File: config.mk
export PLATFORM = ihp-sg13g2
export DESIGN_NAME = count_connected_feeder
export DESIGN_NICKNAME = d
export VERILOG_FILES = /design/src/rtl/count_connected_feeder.sv
export SDC_FILE = /design/constraint.sdc
export NUM_CORES = 1
export LEC_CHECK = 0
export ABC_AREA = 1
export BUFFER_PORTS_ARGS = -buffer_cell sg13g2_buf_4
export CAP_MARGIN = 20
export CORE_MARGIN = 20
export CORE_UTILIZATION = 45
export DETAILED_ROUTE_END_ITERATION = 6
export PLACE_DENSITY_LB_ADDON = 0.12
export SLEW_MARGIN = 20
export SYNTH_ARGS = -nofsm -noshare
export SYNTH_HDL_FRONTEND = slang
export SYNTH_SLANG_ARGS = --single-unit
File: constraint.sdc
create_clock -name clk -period 1.09 [get_ports clk]
set_input_delay 0 -clock clk [delete_from_list [all_inputs] [get_ports clk]]
set_output_delay 0 -clock clk [all_outputs]
set_load 0.005 [all_outputs]
File: src/rtl/count_connected_feeder.sv
// Feeder and flow controller for one streaming connected-count core: bubble/freeze sequencing,
// 4-deep result skid FIFO, in-flight tracking, flush handshake. Perf counters: FEEDER_PERF_COUNTERS_EN.
module count_connected_feeder #(
  parameter int EXTRA_DATA_WIDTH = 1,
  parameter int MAX_IN_FLIGHT    = 500
) (
  input  logic                        clk,
  input  logic                        rst,
  input  logic                        inValid,
  output logic                        inReady,
  input  logic [127:0]                inGraph,
  input  logic [EXTRA_DATA_WIDTH-1:0] inExtra,
  input  logic                        flushRequest,
  output logic                        flushDone,
  output logic                        coreBotValid,
  output logic [127:0]                coreGraph,
  output logic [EXTRA_DATA_WIDTH-1:0] coreExtra,
  output logic                        coreFreeze,
  input  logic                        coreAlmostFull,
  input  logic                        coreResultValid,
  input  logic [5:0]                  coreConnectCount,
  input  logic [EXTRA_DATA_WIDTH-1:0] coreExtraOut,
  input  logic                        coreEcc,
  output logic                        outValid,
  input  logic                        outReady,
  output logic [5:0]                  outConnectCount,
  output logic [EXTRA_DATA_WIDTH-1:0] outExtra,
  output logic [9:0]                  inFlight,
  output logic                        eccError,
  output logic                        underflowError,
  output logic [31:0]                 frozenCycles,
  output logic [31:0]                 bubbleCycles
);

  typedef enum logic [1:0] {RUN = 2'd0, FLUSH = 2'd1, DONE = 2'd2} feederState_t;

  localparam logic [9:0] MaxInFlight = MAX_IN_FLIGHT[9:0];

  feederState_t                state, stateNext;
  logic [2:0]                  skidCount;
  logic [1:0]                  wrPtr, rdPtr;
  logic [5:0]                  skidCnt [4];
  logic [EXTRA_DATA_WIDTH-1:0] skidExt [4];
  logic                        freezeNext, accept, push, pop;

  // The core can still emit two results after freeze rises, so freeze once a second entry is imminent.
  assign freezeNext = (({1'b0, skidCount} + {3'b000, coreResultValid}) >= 4'd2)
                    || ((skidCount != 3'd0) && !outReady);
  assign inReady    = !rst && (state == RUN) && !freezeNext && !coreAlmostFull
                    && (inFlight < MaxInFlight);
  assign accept     = inValid && inReady;

  assign outValid        = (skidCount != 3'd0);
  assign pop             = outValid && outReady;
  assign push            = coreResultValid && ((skidCount != 3'd4) || pop);
  assign outConnectCount = skidCnt[rdPtr];
  assign outExtra        = skidExt[rdPtr];
  assign flushDone       = (state == DONE);

  always_ff @(posedge clk) begin
    if (rst) begin
      coreBotValid <= 1'b0;
      coreGraph    <= '0;
      coreExtra    <= '0;
      coreFreeze   <= 1'b0;
    end else begin
      coreBotValid <= accept;
      coreFreeze   <= freezeNext;
      if (accept) begin
        coreGraph <= inGraph;
        coreExtra <= inExtra;
      end
    end
  end

  // Results land in the skid FIFO regardless of freeze; no same-cycle bypass to the output.
  always_ff @(posedge clk) begin
    if (rst) begin
      skidCount <= '0;
      wrPtr     <= '0;
      rdPtr     <= '0;
      for (int i = 0; i < 4; i++) begin
        skidCnt[i] <= '0;
        skidExt[i] <= '0;
      end
    end else begin
      if (push) begin
        skidCnt[wrPtr] <= coreConnectCount;
        skidExt[wrPtr] <= coreExtraOut;
        wrPtr          <= wrPtr + 2'd1;
      end
      if (pop) begin
        rdPtr <= rdPtr + 2'd1;
      end
      case ({push, pop})
        2'b10:   skidCount <= skidCount + 3'd1;
        2'b01:   skidCount <= skidCount - 3'd1;
        default: skidCount <= skidCount;
      endcase
    end
  end

  always_ff @(posedge clk) begin
    if (rst) begin
      inFlight       <= '0;
      eccError       <= 1'b0;
      underflowError <= 1'b0;
    end else begin
      case ({accept, coreResultValid})
        2'b10:   inFlight <= inFlight + 10'd1;
        2'b01:   inFlight <= (inFlight != 10'd0) ? inFlight - 10'd1 : 10'd0;
        default: inFlight <= inFlight;
      endcase
      if (coreResultValid && (inFlight == 10'd0)) begin
        underflowError <= 1'b1;
      end
      if (coreEcc) begin
        eccError <= 1'b1;
      end
    end
  end

  always_ff @(posedge clk) begin
    if (rst) begin
      state <= RUN;
    end else begin
      state <= stateNext;
    end
  end

  always_comb begin
    stateNext = state;
    case (state)
      RUN:     if (flushRequest) stateNext = FLUSH;
      FLUSH:   if ((inFlight == 10'd0) && (skidCount == 3'd0)) stateNext = DONE;
      DONE:    stateNext = RUN;
      default: stateNext = RUN;
    endcase
  end

`ifdef FEEDER_PERF_COUNTERS_EN
  // Both counters saturate rather than wrap.
  always_ff @(posedge clk) begin
    if (rst) begin
      frozenCycles <= '0;
      bubbleCycles <= '0;
    end else begin
      if (coreFreeze && (frozenCycles != 32'hFFFF_FFFF)) begin
        frozenCycles <= frozenCycles + 32'd1;
      end
      if (!coreFreeze && !coreBotValid && (bubbleCycles != 32'hFFFF_FFFF)) begin
        bubbleCycles <= bubbleCycles + 32'd1;
      end
    end
  end
`else
  assign frozenCycles = '0;
  assign bubbleCycles = '0;
`endif

endmodule

After elaboration in Yosys (flattened, before gate mapping) --
Memory sizes are Yosys's and may differ from the RTL's. A register that Yosys moved wholly into a read port is not among the register bits. Index checks and enable logic that the tools add are counted.
Cells by class: $add $sub $neg 7, order comparisons 2, equal/unequal tests 9, mux-type cells 21, reduce and logical (&&, ||, !) cells 26
Operator list (count):
- case mux 10 bit (2 select lines) | 1
- 2-to-1 mux 2 bit | 8
- adder 10 x 1 -> 10 bit, second input constant | 1
- logical AND 1 bit | 10
- zero test 10 bit | 1
- < comparator 10 x 9 -> 1 bit, second input constant | 1
- 2-to-1 mux 10 bit | 1
- nonzero test 10 bit | 1
- subtractor 10 x 1 -> 10 bit, second input constant | 1
- 2-to-1 mux 1 bit | 8
- equality test 2 x 1 -> 1 bit, second input constant | 3
- equality test 2 bit, second input constant | 3
- 2-to-1 mux 6 bit | 1
- case mux 3 bit (2 select lines) | 1
- OR reduction 6 bit | 1
- adder 2 x 1 -> 2 bit, second input constant | 2
- adder 3 x 1 -> 4 bit | 1
- >= comparator 4 x 2 -> 1 bit, second input constant | 1
- zero test 1 bit | 4
- != test 2 bit, second input constant | 2
- case mux 2 bit (2 select lines) | 1
- nonzero test 2 bit | 2
- adder 3 x 1 -> 3 bit, second input constant | 1
- zero test 3 bit | 1
- other kinds (7) | 8
Word-level totals: flip-flop bits (word level) 152, RAM bits 28, output and inout bits 217, memories 2
Memory list:
- skidCnt | depth 4, width 6, read ports 1, clocked after Yosys merged registers in 1, wr ports 4, RTL line 42 | logic [5:0] skidCnt [4];
- skidExt | depth 4, width 1, read ports 1, clocked after Yosys merged registers in 1, wr ports 4, RTL line 43 | logic [EXTRA_DATA_WIDTH-1:0] skidExt [4];

Logic depth before layout (Yosys ltp) --
Gate-level depths: netlist (run 1).
depth after elaboration 10, depth in mapped cells 12, depth with buffers taken out 11

Least setup slack after synthesis (run 1) --
OpenSTA, ideal clock, no wires.
path type register to register, start register inFlight[0], end register inFlight[5], library setup time 0.123 ns, data arrival time 1.068 ns, data required time 0.967 ns, setup slack -0.101 ns, cell stages (with the launch flop) 11, path buffers 2, clock period less this slack 1.191 ns, cells stage by stage dfrbpq_1 > buf_8 > nor2_2 > nand3_1 > nor2_2 > nand3_1 > buf_4 > nor3_2 > nor2_2 > nand2_1 > a21oi_2
On the way: longest elaborated chain between the ends 5
RTL lines:
- start: declaration | RTL line 28 | output logic [9:0] inFlight,
- start signal: assignment | RTL line 110 | 2'b10: inFlight <= inFlight + 10'd1;
- start signal: assignment | RTL line 111 | 2'b01: inFlight <= (inFlight != 10'd0) ? inFlight - 10'd1 : 10'd0;
- start signal: assignment | RTL line 112 | default: inFlight <= inFlight;
- < comparator 10 x 9 -> 1 bit | RTL line 50 | && (inFlight < MaxInFlight);
- logical AND 1 bit | RTL line 50
- logical AND 1 bit | RTL line 51 | assign accept = inValid && inReady;
- equality test 2 x 1 -> 1 bit / equality test 2 bit (equally long branches) | RTL line 109 | case ({accept, coreResultValid})
- case mux 10 bit (2 select lines) / nonzero test 2 bit (equally long branches)
Several ways; a longest one is shown, not always the timed one. A chain may end at the register's enable or synchronous reset.

Final worst setup path (run 1) --
start register state[1], end register coreGraph[23]
On the way: longest elaborated chain between the ends 6
RTL lines:
- start: declaration | RTL line 39 | feederState_t state, stateNext;
- start signal: assignment | RTL line 127 | state <= stateNext;
- zero test 2 bit | RTL line 49 | assign inReady = !rst && (state == RUN) && !freezeNext && !coreAlmostFull
- logical AND 1 bit (3 in series) | RTL line 49
- logical AND 1 bit | RTL line 50
- logical AND 1 bit | RTL line 51
- end signal: assignment | RTL line 70 | coreGraph <= inGraph;
- end: declaration | RTL line 16 | output logic [127:0] coreGraph,
Every way passes these cells.

==> summary.txt, run 1 <==
FMAX - 690.2 MHz
Post-Place Cells - 1569
I/O pin total - 361
drt total wl - 49.25 mm
post-layout net count - 1963
remaining antenna violation count - 0
share of post-route cells with drive strength above 1 - 30.10%
Congestion Overflow GR - 0
sequential cell area fraction in the yosys report - 57.70%
Rows - 48
root buf cell - buf_8
DRC Markers - 0
Tightest Pin Transition - 0.2555 ns
Ant. Diodes - 0
Total GRT Usage - 11.86%
final setup TNS - -34.59 ns
Avg Inst Size Synth - 15.58 um^2
fin crit period - 1.449 ns
Util after Layout - 83.46%
Critical Path AT - 1.69 ns
Setup-failing EPs final - 155
critical path peak fanout - 7
clk_skew - 0.006366 ns
TritonRoute pass-1 iters - 5
# Taps - 0
Setup crit start kind - flop
WL Metal2 - 27.67 mm
fin. max-slew vios - 0
CTS tree - built
CP Data Required Time - 1.33 ns
Clk Latency, worst-skew pair - 0.37 ns
WL Metal4 - 2.520 mm
final cell count without fillers - 1827
clk sink count - 182
Max-Cap Viols - 0
Yosys warnings - 1
RSZ-0062 raised after global routing - yes
full die area - 0.05076 mm^2
Clock Path Buffers - 3
Core ar. - 0.03353 mm^2
Initial Util - 46.09%
first-pass GRT wire length - 68.67 mm
CTS buffer count - 49
Distinct cells, synth - 28
First DRT Iteration DRCs - 576
period utilization - 132.9%
failing checks - max-fanout violations, negative setup slack
CTS H-Tree Depth - 5
clock-pin slew on the worst setup and hold paths - 0.03 ns
Mapped Cells - 992
commonest non-fill, non-tap cell in the layout - buf_4
DP HPWL - 32.46 mm
Tightest Hold Check Type - in2reg
placer congestion estimate - 0.6036
crit path capture type - flop
pwr/cell area - 693.8 mW/mm^2
Synth-to-Final Area Change - 81.08%
CP Class - reg2reg
outcome - finished with violations
DR vias - 9283
largest net degree at the start of global routing - 17
vias in the first global route - 9313
Peak supply drop - 12.00 mV
number of max-fanout violations in the final report - 1
WL per Instance - 26.96 um
die height - 225.3 um
hold_ws - 0.05295 ns
Port Buf Inserts - 296
fill cell count - 1086
DR vias/cell - 5.081
most frequent cells in the layout - buf_4, tiehi, dfrbpq_1, inv_1, o21ai_1
Die Width - 225.3 um
Yosys reg bits - 182
synthesized cell area - 0.01545 mm^2
Place WS - -0.1863 ns
Worst Setup Slack, final - -0.3590 ns
Max-slew headroom - 89.81%
Leakage - 676.2 nW
initial antenna violation count - 0
Metal3 Routed Length - 19.06 mm
Final Hold Vio Count - 0
==> sequential cells by signal, summed over array words and instances, names as in the netlist, named ones only <==
register	cells
coreBotValid	1
coreExtra	1
coreFreeze	1
coreGraph	128
eccError	1
inFlight	10
rdPtr	2
skidCnt	24
skidCount	3
skidExt	4
state	2
underflowError	1
wrPtr	2
==> cells by family (layout without fill, tap and decap cells) <==
logic type                Yosys count  in the layout  share of synthesized area (%)
AOI/OAI and AO/OA                 337            337                          20.11
buffers and inverters             292            883                          12.41
DFF                               182            182                          57.70
and+or+nand+nor                   171            171                          8.935
xor gates and xnor gates            8              8                         0.7515
other                               2            246                        0.09393
==> cell usage after synthesis (all sizes together) <==
| cell type | number | area share, % |
|---|---|---|
| nor2b | 9 | 0.53 |
| buf | 121 | 6.3 |
| xnor2 | 7 | 0.66 |
| o21ai | 166 | 9.7 |
| nand3 | 17 | 1.0 |
| xor2 | 1 | 0.094 |
| nand4 | 3 | 0.21 |
| nor2 | 40 | 2.0 |
| nor4 | 1 | 0.070 |
| inv | 171 | 6.1 |
| tielo | 1 | 0.047 |
| nand2 | 86 | 4.2 |
| nor3 | 7 | 0.46 |
| a22oi | 7 | 0.49 |
| tiehi | 1 | 0.047 |
| dfrbpq | 182 | 58 |
| and3 | 1 | 0.082 |
| and2 | 1 | 0.059 |
| nand2b | 6 | 0.35 |
| a21oi | 164 | 9.9 |
==> critical path, cell delays in order (launching register included) <==
cell	delay, ns
dfrbpq_2	0.19
nor2_2	0.07
buf_1	0.08
nand3_1	0.10
nor2_2	0.10
nand3_1	0.16
buf_2	0.13
buf_8	0.10
buf_16	0.09
buf_4	0.09
o21ai_1	0.13
a21oi_1	0.08
==> routing by layer <==
metal	track usage, %	part of all wire, %
Metal5	0	0
Metal4	0.9037	5.1
Metal2	31.74	56
Metal3	16.62	39
==> worst paths after layout <==
kind | depth (start not counted) | endpoint | slack [ns] | start
worst max-delay path | 11 | coreGraph[23]$_SDFFE_PP0P_ | -0.36 | state[1]$_SDFFE_PP0P_
worst min-delay path | 6 | flop | 0.05 | outReady
worst max register to register | 11 | coreGraph[23]$_SDFFE_PP0P_ | -0.36 | state[1]$_SDFFE_PP0P_
worst min register to register | 2 | coreGraph[4]$_SDFFE_PP0P_ | 0.29 | coreGraph[4]$_SDFFE_PP0P_
==> stage by stage <==
stage,instance area (um^2),power (mW)
2_1_floorplan,17260,10.73
3_3_place_gp,22070,11.83
6_report,27980,19.41
4_1_cts,26840,19.01
5_1_grt,27980,20.03
3_5_place_dp,22070,11.87
==> final cells by class <==
class	instances	area (um^2)	share of cell area [%]
Clock buffer	49	1504	5.375
Multi-Input combinational cell	516	4886	17.46
Tie cell	246	1785	6.380
Timing Repair Buffer	653	9847	35.19
Sequential cell	182	8930	31.91
Clock inverter	10	54.43	0.1945
Inverter	171	976.1	3.488
==> where the power goes <==
part	switching [mW]	internal [mW]
Clock	2.23	4.38
Combinational	1.31	1.71
Sequential	0.178	9.60
==> what timing repair did <==
| action | 4_1_cts | 5_1_grt |
|---|---|---|
| pin swaps | 24 | 51 |
| gates resized for setup | 95 | 123 |
| hold endpoints to repair | 163 | 0 |
| setup endpoints to repair | 171 | 183 |
| hold buffers | 141 | 0 |
| setup buffers | 32 | 34 |
Note: power is estimated with default switching activity, not from simulation.
==> run 2, diff against run 1 <==
--- a/config.mk
+++ b/config.mk
@@ -12,6 +12,7 @@
 export CORE_UTILIZATION = 45
 export DETAILED_ROUTE_END_ITERATION = 6
 export PLACE_DENSITY_LB_ADDON = 0.12
+export SKIP_CTS_REPAIR_TIMING = 1
 export SLEW_MARGIN = 20
 export SYNTH_ARGS = -nofsm -noshare
 export SYNTH_HDL_FRONTEND = slang
==> summary.txt, run 2 (synthesis results as in run 1) <==
outcome - finished with violations
failing checks - max-fanout violations, negative setup slack
post-layout net count - 1935
CTS tree - built
WL per Instance - 27.37 um
fin. max-slew vios - 0
Port Buf Inserts - 296
CTS buffer count - 49
CP max-delay cell - dfrbpq_1
commonest non-fill, non-tap cell in the layout - buf_4
clk_skew - 0.006970 ns
fin crit period - 1.367 ns
Metal2 Usage GRT - 25.76%
clock-pin slew on the worst setup and hold paths - 0.03 ns
Max-slew headroom - 92.51%
DR vias - 9305
Clk Latency, worst-skew pair - 0.37 ns
Synth-to-Final Area Change - 80.46%
crit path cell chain - nor2_2 -> nand3_1 -> nor2_2 -> nand3_1 -> buf_4 -> buf_16 -> buf_4 -> buf_16 -> buf_8 -> o21ai_1 -> a21oi_1
Peak supply drop - 10.36 mV
first-pass GRT wire length - 58.61 mm
DP HPWL - 32.46 mm
Largest regs - coreGraph (128), skidCnt (24), inFlight (10)
Total GRT Usage - 10.12%
Tightest Hold Check Type - in2reg
initial antenna violation count - 0
CP Data Required Time - 1.34 ns
internal power - 15.69 mW
Setup-failing EPs final - 152
Leakage - 681.7 nW
FMAX - 731.5 MHz
Critical Path AT - 1.61 ns
Metal4 Usage GRT - 0.2238%
Setup crit start kind - flop
Final Total Pwr - 19.40 mW
die height - 225.3 um
vias in the first global route - 8266
sequential power share - 50.4%
Final Hold Vio Count - 0
final setup TNS - -25.37 ns
largest net degree at the start of global routing - 17
drt total wl - 49.23 mm
placer congestion estimate - 0.6036
switch share - 19.14%
CP Class - reg2reg
DRC Markers - 0
crit path capture type - flop
RSZ-0062 raised after global routing - yes
Rows - 48
pwr/cell area - 695.7 mW/mm^2
Die Width - 225.3 um
crit-path max cell delay - 0.18 ns
hold_ws - 0.005508 ns
TritonRoute pass-1 iters - 5
Place WS - -0.1863 ns
Most Crowded Layer GR - Metal2
full die area - 0.05076 mm^2
number of max-fanout violations in the final report - 1
period utilization - 125.4%
First DRT Iteration DRCs - 527
root buf cell - buf_8
fill cell count - 1090
CTS H-Tree Depth - 5
Max-Cap Viols - 0
Global Route Metal3 Usage - 15.63%
critical path peak fanout - 8
Congestion Overflow GR - 0
Core ar. - 0.03353 mm^2
Ant. Diodes - 0
clk sink count - 182
most frequent cells in the layout - buf_4, tiehi, dfrbpq_1, inv_1, o21ai_1
remaining antenna violation count - 0
Clock Path Buffers - 3
clock power share - 34.2%
# Taps - 0
Logic pwr share - 15.5%
I/O pin total - 361
Tightest Pin Transition - 0.1879 ns
share of post-route cells with drive strength above 1 - 30.29%
Worst Setup Slack, final - -0.2771 ns
Initial Util - 46.09%
Top reg by flops - coreGraph
DR vias/cell - 5.172
max reg flops - 128
register area - 0.008929 mm^2
P_sw - 3.714 mW
Multi-input gate area - 0.004868 mm^2
==> run 2: path summary, 6_finish.rpt <==
kind,startpoint,to,slack (ns),depth (start not counted)
setup / recovery,state[0]$_SDFFE_PP0P_,coreGraph[69]$_SDFFE_PP0P_,-0.28,11
hold / removal,outReady,skidCount[1]$_SDFFE_PP0P_,0.006,5
setup reg to reg,state[0]$_SDFFE_PP0P_,coreGraph[69]$_SDFFE_PP0P_,-0.28,11
hold reg to reg,coreGraph[84]$_SDFFE_PP0P_,coreGraph[84]$_SDFFE_PP0P_,0.29,2
==> run 2: critical path, delay by kind of cell (launching register included) <==
| family | cells | cell delay (ns) |
|---|---|---|
| AO/OA/AOI/OAI | 2 | 0.19 |
| buffers and inverters | 5 | 0.45 |
| flip-flops | 1 | 0.18 |
| AND/OR/NAND/NOR | 4 | 0.43 |
==> run 2: layout make-up <==
cell class                      instances  area share (%)
Clock buffer                           49           5.394
Clock inverter                         10          0.1952
Inverter                              171           3.507
Multi-Input combinational cell        516           17.46
Sequential cell                       182           32.02
Tie cell                              246           6.402
Timing Repair Buffer                  625           35.03
==> run 2: power by group through the flow <==
stage                     Combinational, mW  Sequential [mW]  Clock, mW
after detailed placement               2.04             9.83          0
after global routing                   3.22             9.80       6.97
after global placement                 2.01             9.82          0
after floorplan                       0.920             9.81          0
final                                  3.00             9.78       6.63
after CTS                              2.06             9.75       6.63
==> run 2: stage by stage <==
stage | utilization (%) | instances | cell area [um^2]
6_report | 83.17 | 1799 | 27890
5_1_grt | 83.17 | 1799 | 27890
4_1_cts | 70.47 | 1628 | 23630
3_5_place_dp | 65.82 | 1569 | 22070
3_3_place_gp | 65.82 | 1569 | 22070
2_1_floorplan | - | 1236 | 17260
==> run 2: routing by layer <==
layer | vias up | wire length, um
Metal1 | 4639 | -
Metal2 | 4325 | 27610
Metal3 | 335 | 18940
Metal4 | 6 | 2642
Metal5 | - | 35
==> run 3, diff against run 2 <==
--- a/config.mk
+++ b/config.mk
@@ -8,9 +8,10 @@
 export ABC_AREA = 1
 export BUFFER_PORTS_ARGS = -buffer_cell sg13g2_buf_4
 export CAP_MARGIN = 20
-export CORE_MARGIN = 20
+export CORE_MARGIN = 25
 export CORE_UTILIZATION = 45
 export DETAILED_ROUTE_END_ITERATION = 6
+export GPL_TIMING_DRIVEN = 0
 export PLACE_DENSITY_LB_ADDON = 0.12
 export SKIP_CTS_REPAIR_TIMING = 1
 export SLEW_MARGIN = 20
==> summary.txt, run 3 (synthesis results as in run 1) <==
drt total wl - 53.42 mm
Leakage - 673.0 nW
HP Start - coreResultValid
critical path peak fanout - 8
clk sink count - 182
I/O pin total - 361
first-pass GRT wire length - 63.22 mm
failing checks - max-fanout violations, negative setup slack
fin. max-slew vios - 0
Tightest Hold Check Type - in2reg
TritonRoute pass-1 iters - 5
Place WS - -0.9979 ns
Peak supply drop - 20.26 mV
Rows - 48
vias in the first global route - 8489
DR vias - 9561
Placed Area - 0.02191 mm^2
fin crit period - 1.437 ns
Metal3 Routed Length - 21.07 mm
final setup TNS - -33.31 ns
Clk Latency, worst-skew pair - 0.38 ns
post-layout net count - 1978
Setup-failing EPs final - 168
DRC Markers - 0
root buf cell - buf_8
die height - 235.3 um
FMAX - 695.7 MHz
full die area - 0.05537 mm^2
Critical Path AT - 1.66 ns
period utilization - 131.9%
Total GRT Usage - 10.36%
WL per Instance - 29.00 um
most frequent cells in the layout - buf_4, tiehi, inv_1, dfrbpq_1, o21ai_1
Largest regs - coreGraph (128), skidCnt (24), inFlight (10)
reg-to-reg endpoint - coreGraph[79]$_SDFFE_PP0P_
# Taps - 0
largest net degree at the start of global routing - 17
flop-to-flop setup slack - -0.35 ns
placer congestion estimate - 0.5952
Worst Setup Slack, final - -0.3473 ns
FF-to-FF path depth - 12
max reg flops - 128
DP HPWL - 36.10 mm
number of max-fanout violations in the final report - 1
Final Hold Vio Count - 0
Congestion Overflow GR - 0
Ant. Diodes - 0
WL Metal4 - 3.502 mm
CP Data Required Time - 1.31 ns
Synth-to-Final Area Change - 79.11%
WL Metal2 - 28.75 mm
outcome - finished with violations
Core ar. - 0.03353 mm^2
First DRT Iteration DRCs - 585
Setup crit start kind - flop
Max-Cap Viols - 0
design area - 0.02768 mm^2
remaining antenna violation count - 0
Critical Path Start - inFlight[5]$_SDFFE_PP0P_
CTS buffer count - 49
CP Class - reg2reg
worst reg2reg startpoint - inFlight[5]$_SDFFE_PP0P_
Tightest Pin Transition - 0.2407 ns
clk_skew - 0.007168 ns
initial antenna violation count - 0
Top reg by flops - coreGraph
RSZ-0062 raised after global routing - yes
WHS Path Cells - 5
Final Total Pwr - 19.44 mW
Initial Util - 46.09%
crit path capture type - flop
Clock Path Buffers - 3
share of post-route cells with drive strength above 1 - 28.88%
commonest non-fill, non-tap cell in the layout - buf_4
Hold Path End - wrPtr[0]$_SDFFE_PP0P_
Die Width - 235.3 um
CTS tree - built
DR vias/cell - 5.191
Max-slew headroom - 90.40%
Port Buf Inserts - 295
pwr/cell area - 702.2 mW/mm^2
CTS H-Tree Depth - 5
clock-pin slew on the worst setup and hold paths - 0.03 ns
[run 3: cell count changes in the layout (fill, tap and decap cells not counted), sizes merged]
| cell | previous run | this run |
|---|---|---|
| buf | 534 | 572 |
| dlygate4sd3 | 140 | 145 |
[run 3: how the worst max path moves through the flow]
stage,depth (start not counted),end,slack [ns]
floorplan,10,inFlight[5]$_SDFFE_PP0P_,-0.1
global placement,8,coreGraph[10]$_SDFFE_PP0P_,-0.37
detailed placement,12,coreGraph[124]$_SDFFE_PP0P_,-1.0
CTS,12,coreGraph[61]$_SDFFE_PP0P_,-1.02
global route,12,coreGraph[90]$_SDFFE_PP0P_,-0.47
finish,12,coreGraph[79]$_SDFFE_PP0P_,-0.35
[run 3: through the flow]
step | instances | util, % | hold slack (ns)
floorplan | 1236 | - | 0.1031
global placement | 1531 | 64.25 | 0.1718
detailed placement | 1582 | 65.36 | 0.1759
CTS | 1641 | 70.01 | -0.2301
global route | 1842 | 82.55 | 0.01084
finish | 1842 | 82.55 | 0.01830
[run 3: cell type report]
cell class | count | area, um^2
sequential | 182 | 8943
inverter | 171 | 974.3
tie | 246 | 1785
buffer | 115 | 1217
multi-input combinational | 516 | 4872
clock inverter | 10 | 54.43
clock buffer | 49 | 1504
timing repair buffer | 553 | 8328
fill | 1163 | 5851
[run 3: per-layer routing]
metal | global-route usage (%) | part of all wire [%]
Metal2 | 25.43 | 54
Metal3 | 16.45 | 39
Metal4 | 0.5694 | 6.6
Metal5 | 0 | 0.19
[run 3: worst max-delay path, cell delays in order (launching register included)]
cell,delay [ns]
dfrbpq_2,0.22
nand2_1,0.10
nor2_1,0.10
nand2_2,0.08
nand3_1,0.06
buf_4,0.10
buf_16,0.08
buf_16,0.07
buf_16,0.08
buf_2,0.10
buf_8,0.09
o21ai_1,0.06
a21oi_1,0.14
[run 3: power breakdown]
group,total [mW],switching (mW),internal [mW]
Combinational,2.99,1.32,1.66
Clock,6.64,2.25,4.38
Sequential,9.81,0.206,9.61
